<file path="config.mk">
export PLATFORM = ihp-sg13g2
export DESIGN_NAME = pla_br2_result_buf
export DESIGN_NICKNAME = d
export VERILOG_FILES = /design/src/rtl/pla_br2_result_buf.sv
export SDC_FILE = /design/constraint.sdc
export NUM_CORES = 1
export LEC_CHECK = 0
export BUFFER_PORTS_ARGS = -buffer_cell sg13g2_buf_2
export CAP_MARGIN = 20
export CORE_ASPECT_RATIO = 0.7
export CORE_MARGIN = 20
export CORE_UTILIZATION = 53
export CTS_CLUSTER_DIAMETER = 50
export DETAILED_ROUTE_END_ITERATION = 10
export GPL_ROUTABILITY_DRIVEN = 0
export PLACE_DENSITY = 0.75
export SLEW_MARGIN = 5
export SYNTH_ARGS = -nofsm -noshare
export SYNTH_HDL_FRONTEND = slang
export SYNTH_SLANG_ARGS = --single-unit
</file>
<file path="constraint.sdc">
create_clock -name clk -period 2.6 [get_ports clk]
set_input_delay 0.52 -clock clk [delete_from_list [all_inputs] [get_ports clk]]
set_output_delay 0.52 -clock clk [all_outputs]
set_load 0.03 [all_outputs]
</file>
<file path="src/rtl/pla_br2_result_buf.sv">
// ---------------------------------------------------------------------------
// pla_br2_result_buf
//
// Four-entry result FIFO behind the br2 decode PLA. Each stored result gets a
// 4-bit sequence tag so that downstream logic can spot gaps. When filter_zero
// is high on the accepting edge, all-zero results are dropped instead of
// stored, and a saturating drop counter records them.
//
// Optional feature macro: PLA_BR2_PARITY_EN
//    When defined, each entry keeps an odd-parity bit (XOR of its 8 data bits,
//    computed at write), presented on out_par for the head entry.
//
// Ports
//    clk          in   1  sole clock, rising edge
//    rst          in   1  synchronous active-high reset
//    in_valid     in   1  in_z holds a PLA result
//    in_z         in   8  PLA outputs z7..z0 (z0 is bit 0)
//    in_ready     out  1  buffer can accept this cycle (occupancy < 4)
//    filter_zero  in   1  discard all-zero results instead of storing them
//    out_valid    out  1  head entry valid (occupancy > 0)
//    out_z        out  8  head entry data, 0 when empty
//    out_seq      out  4  head entry sequence tag, 0 when empty
//    out_ready    in   1  downstream consumes the head entry
//    drop_cnt     out  8  saturating count of filtered all-zero results
//    out_par      out  1  parity of head entry (PLA_BR2_PARITY_EN only)
// ---------------------------------------------------------------------------
module pla_br2_result_buf (
   input  logic       clk,
   input  logic       rst,
   input  logic       in_valid,
   input  logic [7:0] in_z,
   output logic       in_ready,
   input  logic       filter_zero,
   output logic       out_valid,
   output logic [7:0] out_z,
   output logic [3:0] out_seq,
   input  logic       out_ready,
   output logic [7:0] drop_cnt
`ifdef PLA_BR2_PARITY_EN
   ,
   output logic       out_par
`endif
);

   // Control state
   logic [2:0] occ_q,  occ_d;
   logic [1:0] head_q, head_d;
   logic [1:0] tail_q, tail_d;
   logic [3:0] seq_q,  seq_d;
   logic [7:0] drop_q, drop_d;

   // Entry storage; not reset, the empty case is masked at the outputs
   logic [7:0] data_q [4];
   logic [3:0] tag_q  [4];
`ifdef PLA_BR2_PARITY_EN
   logic [3:0] par_q;
`endif

   logic accept;
   logic is_drop;
   logic store;
   logic pop;

   // Occupancy < 4 is simply bit 2 clear, since occupancy never exceeds 4
   assign in_ready  = ~occ_q[2];
   assign out_valid = (occ_q != 3'd0);

   assign accept  = in_valid & in_ready;
   // filter_zero only matters on the accepting edge
   assign is_drop = accept & filter_zero & (in_z == 8'h00);
   assign store   = accept & ~is_drop;
   assign pop     = out_valid & out_ready;

   always_comb begin
      occ_d  = occ_q + {2'b00, store} - {2'b00, pop};
      head_d = pop   ? head_q + 2'd1 : head_q;
      tail_d = store ? tail_q + 2'd1 : tail_q;
      seq_d  = store ? seq_q  + 4'd1 : seq_q;
      drop_d = (is_drop && (drop_q != 8'hFF)) ? drop_q + 8'd1 : drop_q;
   end

   always_ff @(posedge clk) begin
      if (rst) begin
         occ_q  <= 3'd0;
         head_q <= 2'd0;
         tail_q <= 2'd0;
         seq_q  <= 4'd0;
         drop_q <= 8'd0;
      end else begin
         occ_q  <= occ_d;
         head_q <= head_d;
         tail_q <= tail_d;
         seq_q  <= seq_d;
         drop_q <= drop_d;
      end
   end

   // Writes are suppressed during reset so a handshake in that cycle is ignored
   always_ff @(posedge clk) begin
      if (store && !rst) begin
         data_q[tail_q] <= in_z;
         tag_q[tail_q]  <= seq_q;
      end
   end

`ifdef PLA_BR2_PARITY_EN
   always_ff @(posedge clk) begin
      if (store && !rst) begin
         par_q[tail_q] <= ^in_z;
      end
   end

   assign out_par = out_valid ? par_q[head_q] : 1'b0;
`endif

   assign out_z    = out_valid ? data_q[head_q] : 8'h00;
   assign out_seq  = out_valid ? tag_q[head_q]  : 4'h0;
   assign drop_cnt = drop_q;

endmodule

</file>
==> results of run 1 <==
synthesized netlist by cell type:
cell	count
dfrbpq_1	69
mux2_1	44
a21oi_1	15
and2_1	15
nor2_1	14
mux4_1	12
buf_1	9
nand2_1	9
mux2_2	7
nand3_1	7
nand4_1	6
nor2b_1	6
inv_1	5
xor2_1	5
buf_4	4
xnor2_1	4
and3_1	2
nand2b_1	2
nor3_1	2
nor4_1	2
o21ai_1	2
a21oi_2	1
a221oi_1	1
and4_1	1
buf_16	1
buf_2	1
nand2b_2	1
nor3_2	1
nor4_2	1
or2_1	1
or3_1	1
or4_1	1
tiehi	1
per-stage QoR:
| stage | power (uW) | hold WS (ns) | setup WS, ns |
|---|---|---|---|
| after global placement | 2050 | 0.309 | 0.627 |
| final | 2810 | 0.318 | 0.577 |
| after global routing | 2900 | 0.328 | 0.498 |
| after floorplan | 1970 | 0.299 | 0.909 |
| after detailed placement | 2050 | 0.311 | 0.566 |
| after CTS | 2830 | 0.321 | 0.558 |
registers in the layout, summed over array words and instances, names as in the netlist, named ones only:
register  flops
data_q       32
drop_cnt      8
head_q        2
occ_q         3
seq_q         4
tag_q        16
tail_q        2
report_power, final:
| group | switching [uW] | internal, uW |
|---|---|---|
| logic | 114 | 182 |
| registers | 71.2 | 1670 |
| clock network | 298 | 476 |
| total | 484 | 2330 |
worst paths after layout:
| check | start | endpoint | slack, ns |
|---|---|---|---|
| max reg2reg | occ_q[2] | data_q[1][0] | 0.97 |
| max | flip-flop | out_seq[0] | 0.58 |
| min reg2reg | data_q[2][0] | data_q[2][0] | 0.32 |
| min | data_q[2][0] | data_q[2][0] | 0.32 |
per-layer routing:
layer	wire length, um	global-route usage	vias up
Metal1	-	-	1143
Metal2	5040	0.159	961
Metal3	4480	0.107	14
Metal4	88	0	0
Metal5	0	0	-
final cells by class:
class / instances / area [um2] / area share
Clock buffer: 17 / 392 / 0.0549
Clock inverter: 11 / 59.9 / 0.00838
Inverter: 5 / 27.2 / 0.00381
Multi-Input combinational cell: 163 / 2380 / 0.334
Sequential cell: 69 / 3380 / 0.473
Tie cell: 69 / 501 / 0.0701
Timing Repair Buffer: 46 / 399 / 0.0559
cells by family (layout without fill, tap and decap cells):
kind of cell	Yosys count	count (layout)	share of synthesized area
and+or+nand+nor	72	72	0.113
buffers and inverters	20	79	0.0343
muxes	63	63	0.234
other	1	69	0.00121
DFF	69	69	0.566
AOI/OAI and AO/OA	19	19	0.0307
xor gates and xnor gates	9	9	0.0219
==> key figures, run 1 <==
Cells and area
  • Antenna diodes: 0
  • Commonest cells after routing, fill and taps aside: dfrbpq_1, tiehi, mux2_1
  • Non-Filler Instances: 380
  • P&R area growth vs syn: 19.5%
  • Final Cell Area: approximately 0.007 mm2
  • Fin util: 0.678
  • Filler cells: 471
  • Layout cell share with drive strength beyond 1: 0.168
  • Final net count: approximately 380

Clock tree
  • Hold buffers post-CTS: 0
  • Post-CTS setup buffer count: 0
  • Reg clk slew, reported paths: approximately 0.030 ns
  • Post_cts resized: 0
  • CTS max path bufs: 2
  • Root Buffer: buf_4
  • CTS Sinks: 69
  • H-Tree Depth: 4
  • CTS tree: done
  • Worst skew pair latency: around 0.33 ns
  • Cts bufs inserted: 17

Global route
  • Largest net degree at the start of global routing: 17
  • GRT Residual Overflow: 0
  • Vias in the first global route: 2,289
  • First-pass GRT wire length: 15,200 um
  • Initial antenna violation count: 0
  • Total GRT Usage: 0.0645

Yosys
  • Post-Syn Instances: around 250
  • Ranking of synthesized cells by area: dfrbpq_1, mux2_1, mux4_1
  • Cell Area, Synth: 0.00597 mm2
  • Seq/Total Area, Yosys: 0.566
  • Mapped Avg Cell Area: approximately 24 um2
  • Post-synth cell types: 33
  • Synth warn: 1
  • Top-area cell type share of the netlist area: 0.566
  • FF+latch count, synth: slightly below 70
  • Yosys top cell by area: dfrbpq_1

Floorplanning
  • Top Ports: 35
  • # rows: 22
  • Die Width: 167 um
  • Core footprint: 0.0105 mm2
  • Die H: between 100 and 150 um
  • Starting Density: 0.567
  • N_taps: 0
  • Die area: around 0.022 mm2

Pwr
  • Power Dens Cells: 394 mW/mm2
  • Maximum vdd drop: 0.00560 V
  • Static leakage: 0.259 uW

Detailed routing
  • First-iteration detailed-routing DRC count: between 90 and 100
  • # DRC: 0
  • DR vias/cell: 5.57
  • DRT Pass-1 Iters: 4
  • Vias post-DR: approximately 2,100
  • DRT antenna net count: 0
  • WL final: 9600 um
  • DR WL/cell: between 20 and 30 um

Status
  • Status: finished with violations
  • Failing checks: fanout limit

Worst setup path
  • Critical path launch point type: flip-flop
  • Max incr delay on CP: 0.40 ns
  • Worst path arrival time: around 1.5 ns
  • Cell depth of the worst flop-to-flop path: 6
  • CP most frequent cell: buf_2
  • Worst Path Required: ~2.1 ns
  • CP Capture Type: output port
  • Crit path cell chain: buf_2 -> mux4_1 -> and2_1 -> buf_2
  • Critical path peak fanout: 7
  • Top delay family on crit path: flip-flops
  • WP depth: 4
  • Cell with the largest stage delay on the worst path: dfrbpq_1
  • Worst setup path category: flip-flop to output port
  • CP bufs+invs: 2

Timing
  • Worst relative slew slack: 0.840
  • Pins over their fanout limit: 1
  • RSZ-0062 raised after global routing: no
  • Final hold vios: 0
  • Max Fclk: 0.494 GHz
  • Final period utilization: 0.778
  • Setup TNS: 0 ns
  • Final min period: 2.02 ns
  • Measured slew at the worst slew-check pin: 0.400 ns
  • Skew final: about 0.0039 ns
  • Setup violations, final: 0
  • Final slew viol count: 0

Placed design
  • Buffers on Ports: 34
  • Placed instance area: 0.00669 mm2
  • Post-DP HPWL: 7240 um
  • Placed instance count: 352

Job
  • # Max-Cap Violations: 0

Hold path
  • Hold Path Stages: 1
  • Hold Crit Class: flip-flop to flip-flop
Power figures use the tool's default switching activity.
==> run 2: changes to the inputs <==
- clock period: 2.6 -> 1.9 ns (I/O delays scaled with it)
==> run 2 against run 1 <==
Compared with the run above:
- the run still ends with fanout limit unresolved
- clock-buffer cell count unchanged
- die area unchanged
- sequential share of layout area down 0.44 points
- clock skew up 0.00080 ns
- cell area up 0.94%
- cell count up 1.6%
==> key figures, run 2 (synthesis results as in run 1) <==
Detailed routing
  • DR WL/cell: about 24 um
  • Vias post-DR: 2,127
  • First-iteration detailed-routing DRC count: 157
  • DR WL Metal4: around 75 um
  • DRT antenna net count: 0
  • DR vias/cell: around 5.5
  • WL Metal2: approximately 5000 um
  • DRT Pass-1 Iters: 4
  • WL final: 9450 um
  • Metal3 wire len: 4350 um
  • # DRC: 0

Timing
  • Setup TNS: 0 ns
  • Final min period: approximately 1.7 ns
  • Skew final: 0.00471 ns
  • Final period utilization: 0.898
  • Max Fclk: between 0.5 and 0.6 GHz
  • Measured slew at the worst slew-check pin: 0.370 ns
  • Worst relative slew slack: 0.852
  • Final slew viol count: 0
  • Final hold vios: 0
  • Setup violations, final: 0
  • Pins over their fanout limit: 1
  • RSZ-0062 raised after global routing: no

Worst setup path
  • Top delay family on crit path: flip-flops
  • CP bufs+invs: 2
  • Crit path cell chain: buf_8 -> mux4_1 -> and2_1 -> buf_2
  • Critical path peak fanout: 7
  • Worst Path Required: 1.52 ns
  • Max incr delay on CP: 0.37 ns
  • CP Capture Type: output port
  • Worst setup path category: flip-flop to output port
  • RR Startpoint: occ_q[2]
  • Cell with the largest stage delay on the worst path: dfrbpq_1
  • Worst path arrival time: 1.33 ns
  • Critical path launch point type: flip-flop

Status
  • Failing checks: fanout limit
  • Status: finished with violations

Cells and area
  • Commonest cells after routing, fill and taps aside: dfrbpq_1, tiehi, mux2_1
  • Top reg by flops: data_q
  • Final net count: 390
  • Layout cell share with drive strength beyond 1: 0.179
  • Antenna diodes: 0
  • Non-Filler Instances: between 300 and 400
  • P&R area growth vs syn: 20.6%
  • Largest register FFs: 32

Global route
  • Total GRT Usage: 0.0633
  • Vias in the first global route: ~2,300
  • GRT Residual Overflow: 0
  • First-pass GRT wire length: 15,100 um
  • Initial antenna violation count: 0
  • Largest net degree at the start of global routing: 17

Hold path
  • Worst hold start: in_valid
  • Hold Crit Class: input pin to flip-flop

Floorplanning
  • Die H: 129 um
  • N_taps: 0
  • Starting Density: 0.567
  • Top Ports: 35
  • Die Width: 167 um
  • # rows: 22
  • Die area: 0.0215 mm2
  • Core footprint: 0.0105 mm2

Clock tree
  • Post-CTS setup buffer count: 0
  • CTS Sinks: 69
  • CTS tree: done
  • Hold buffers post-CTS: 0
  • H-Tree Depth: 4
  • Post_cts resized: 0
  • Reg clk slew, reported paths: approximately 0.03 ns
  • CTS max path bufs: 2
  • Cts bufs inserted: 17
  • Worst skew pair latency: roughly 0.33 ns
  • Root Buffer: buf_4

Pwr
  • Maximum vdd drop: 0.00987 V
  • Static leakage: 0.257 uW
  • Power Dens Cells: 535 mW/mm2

Placed design
  • Placed instance count: 358
  • Post-DP HPWL: ~7100 um
  • Buffers on Ports: 34

Job
  • # Max-Cap Violations: 0
run 2: changes by cell type in the layout (fill, tap and decap cells not counted):
cell / delta
buf_2: +4
buf_8: +1
buf_1: +1
run 2: per-stage QoR:
stage | total power (uW) | hold slack (ns) | worst slack (ns) | util | cell area (um2)
floorplan | 2700 | 0.299 | 0.349 | - | 6470
global placement | 2800 | 0.309 | 0.256 | 0.641 | 6760
detailed placement | 2810 | 0.311 | 0.199 | 0.641 | 6760
CTS | 3880 | 0.245 | 0.158 | 0.684 | 7210
global route | 3990 | 0.248 | 0.110 | 0.684 | 7210
finish | 3850 | 0.265 | 0.193 | 0.684 | 7210
run 2: per-layer routing:
metal	vias up	track usage	part of all wire
Metal1	1153	-	-
Metal2	953	0.158	0.53
Metal3	21	0.103	0.46
Metal4	0	0	0.0079
Metal5	-	0	0
run 2: worst register-to-register path: stages, from the launching register on:
cell	delay, ns
dfrbpq_1	0.22
nand2b_2	0.19
nor4_2	0.20
buf_1	0.18
and3_1	0.24
nand4_1	0.18
mux2_1	0.16
run 2: area by class of cell:
cell class	count	area, um2
Fill cell	470	3330
Clock buffer	17	392
Clock inverter	11	59.9
Sequential cell	69	3380
Timing Repair Buffer	52	466
Multi-Input combinational cell	163	2380
Tie cell	69	501
Inverter	5	27.2
run 2: report_power, final:
part / switching (uW) / internal, uW
combinational: 160 / 254
clock: 409 / 651
sequential: 94.1 / 2290
run 2: final timing paths:
kind / to / slack, ns / cells after the start
setup / recovery: out_z[0] / 0.19 / 4
hold / removal: occ_q[2] / 0.26 / 3
setup reg to reg: drop_cnt[6] / 0.41 / 6
hold reg to reg: data_q[3][4] / 0.32 / 1
==> run 3: changes to the inputs <==
- BUFFER_PORTS_ARGS: -buffer_cell sg13g2_buf_2 -> -buffer_cell sg13g2_buf_4
==> run 3 against run 2 <==
Compared with the run above:
- global-route usage up 0.26 points
- via count down 1.3%
- combinational power up 4%
- first-iteration DRC count down 24%
- the run still ends with fanout limit unresolved
- critical path depth unchanged
==> key figures, run 3 (synthesis results as in run 1) <==
Cells and area
  • Top reg by flops: data_q
  • Non-Filler Instances: 386
  • Largest register FFs: 32
  • Filler cells: 468
  • Layout cell share with drive strength beyond 1: 0.168
  • P&R area growth vs syn: 23.7%
  • Antenna diodes: 0
  • Final net count: just under 400
  • Reg area: 0.00338 mm2
  • Commonest cells after routing, fill and taps aside: dfrbpq_1, tiehi, mux2_1
  • Area occupied by multi-input gates: 0.00238 mm2

Pwr
  • Clock network power share: 0.275
  • Maximum vdd drop: 0.00529 V
  • Sw Pwr: 666 uW
  • Static leakage: 0.246 uW
  • Power Internal: 3210 uW
  • Switching Share: 0.172
  • Part of the power in registers: 0.614
  • Comb pwr share: 0.111
  • Power Dens Cells: ~520 mW/mm2

Detailed routing
  • DR WL/cell: roughly 25 um
  • WL Metal2: 4960 um
  • First-iteration detailed-routing DRC count: 119
  • # DRC: 0
  • Vias post-DR: 2,100
  • DRT antenna net count: 0
  • Metal3 wire len: 4410 um
  • DR WL Metal4: 126 um
  • WL final: ~9500 um
  • DR vias/cell: 5.44
  • DRT Pass-1 Iters: 4

Clock tree
  • Hold buffers post-CTS: 0
  • CTS tree: done
  • Post-CTS setup buffer count: 0
  • Reg clk slew, reported paths: 0.03 ns
  • CTS max path bufs: 2
  • CTS Sinks: 69
  • Post_cts resized: 0
  • Root Buffer: buf_4
  • H-Tree Depth: 4
  • Cts bufs inserted: 17
  • Worst skew pair latency: 0.34 ns

Timing
  • Pins over their fanout limit: 1
  • Max Fclk: 0.607 GHz
  • Setup violations, final: 0
  • Skew final: 0.00626 ns
  • RSZ-0062 raised after global routing: no
  • Final min period: 1.65 ns
  • Final slew viol count: 0
  • Worst relative slew slack: 0.876
  • Slack of the critical path: 0.251 ns
  • Final period utilization: 0.868
  • Setup TNS: 0 ns
  • Final hold vios: 0
  • Measured slew at the worst slew-check pin: ~0.31 ns

Worst setup path
  • Worst path arrival time: 1.27 ns
  • Max incr delay on CP: 0.27 ns
  • Crit path cell chain: buf_1 -> mux4_1 -> and2_1 -> buf_4
  • Worst Path Required: between 1.5 and 2 ns
  • Worst setup path category: flip-flop to output port
  • Critical path peak fanout: 4
  • CP bufs+invs: 2
  • Critical path launch point type: flip-flop
  • Top delay family on crit path: buffers and inverters
  • Cell with the largest stage delay on the worst path: mux4_1
  • CP Capture Type: output port

Floorplanning
  • N_taps: 0
  • Die Width: 167 um
  • Top Ports: 35
  • Die area: about 0.022 mm2
  • Core footprint: 0.0105 mm2
  • # rows: 22
  • Starting Density: 0.567
  • Die H: 129 um

Placed design
  • Buffers on Ports: 34
  • Post-DP HPWL: 7220 um
  • Placed instance count: 358
  • Setup WS pre-CTS: ~0.18 ns

Global route
  • Total GRT Usage: 0.0659
  • First-pass GRT wire length: about 16,000 um
  • Vias in the first global route: between 2,000 and 2,500
  • Largest net degree at the start of global routing: 17
  • Initial antenna violation count: 0
  • GRT Residual Overflow: 0

Job
  • # Max-Cap Violations: 0

Status
  • Status: finished with violations
  • Failing checks: fanout limit

Hold path
  • Hold Crit Class: input pin to flip-flop
==> run 3: changes by cell type in the layout (fill, tap and decap cells not counted) <==
cell	delta
buf_1	+4
buf_4	+35
buf_2	-39
==> run 3: routing by layer <==
| layer | global-route usage | vias up | share of wire |
|---|---|---|---|
| Metal3 | 0.111 | 24 | 0.46 |
| Metal5 | 0 | - | 0 |
| Metal2 | 0.159 | 916 | 0.52 |
| Metal1 | - | 1160 | - |
| Metal4 | 0.000877 | 0 | 0.013 |
==> run 3: worst reg2reg max path, stage delays in order, from the launching register on <==
cell	delay, ns
dfrbpq_1	0.22
nand2b_2	0.18
nor4_2	0.23
nand2_1	0.18
nand2_1	0.08
buf_1	0.24
mux2_2	0.24
==> run 3: power groups by stage <==
stage | registers (uW) | logic, uW | clock network (uW)
floorplan | 2360 | 338 | 0
global placement | 2400 | 426 | 0
detailed placement | 2400 | 432 | 0
CTS | 2380 | 436 | 1090
global route | 2390 | 467 | 1150
finish | 2380 | 432 | 1070
==> run 3: path summary, 6_finish.rpt <==
check	startpoint	endpoint	slack [ns]	cells after the start
worst max register to register	occ_q[2]	data_q[2][5]	0.41	6
worst max-delay path	flip-flop	out_z[0]	0.25	4
worst min register to register	data_q[3][2]	data_q[3][2]	0.32	1
worst min-delay path	rst	seq_q[0]	0.19	2
==> run 3: area by class of cell <==
type / count / area share
Clock inverter: 11 / 0.00810
Inverter: 5 / 0.00368
Timing Repair Buffer: 52 / 0.0879
Sequential cell: 69 / 0.457
Tie cell: 69 / 0.0677
Multi-Input combinational cell: 163 / 0.322
Clock buffer: 17 / 0.0530
==> run 3: per-stage QoR <==
stage | util | total power [uW] | instance area (um2) | hold WS (ns)
2_1_floorplan | - | 2700 | 6470 | 0.299
3_3_place_gp | 0.659 | 2820 | 6940 | 0.310
3_5_place_dp | 0.659 | 2830 | 6940 | 0.311
4_1_cts | 0.701 | 3900 | 7390 | 0.176
5_1_grt | 0.701 | 4010 | 7390 | 0.157
6_report | 0.701 | 3870 | 7390 | 0.192
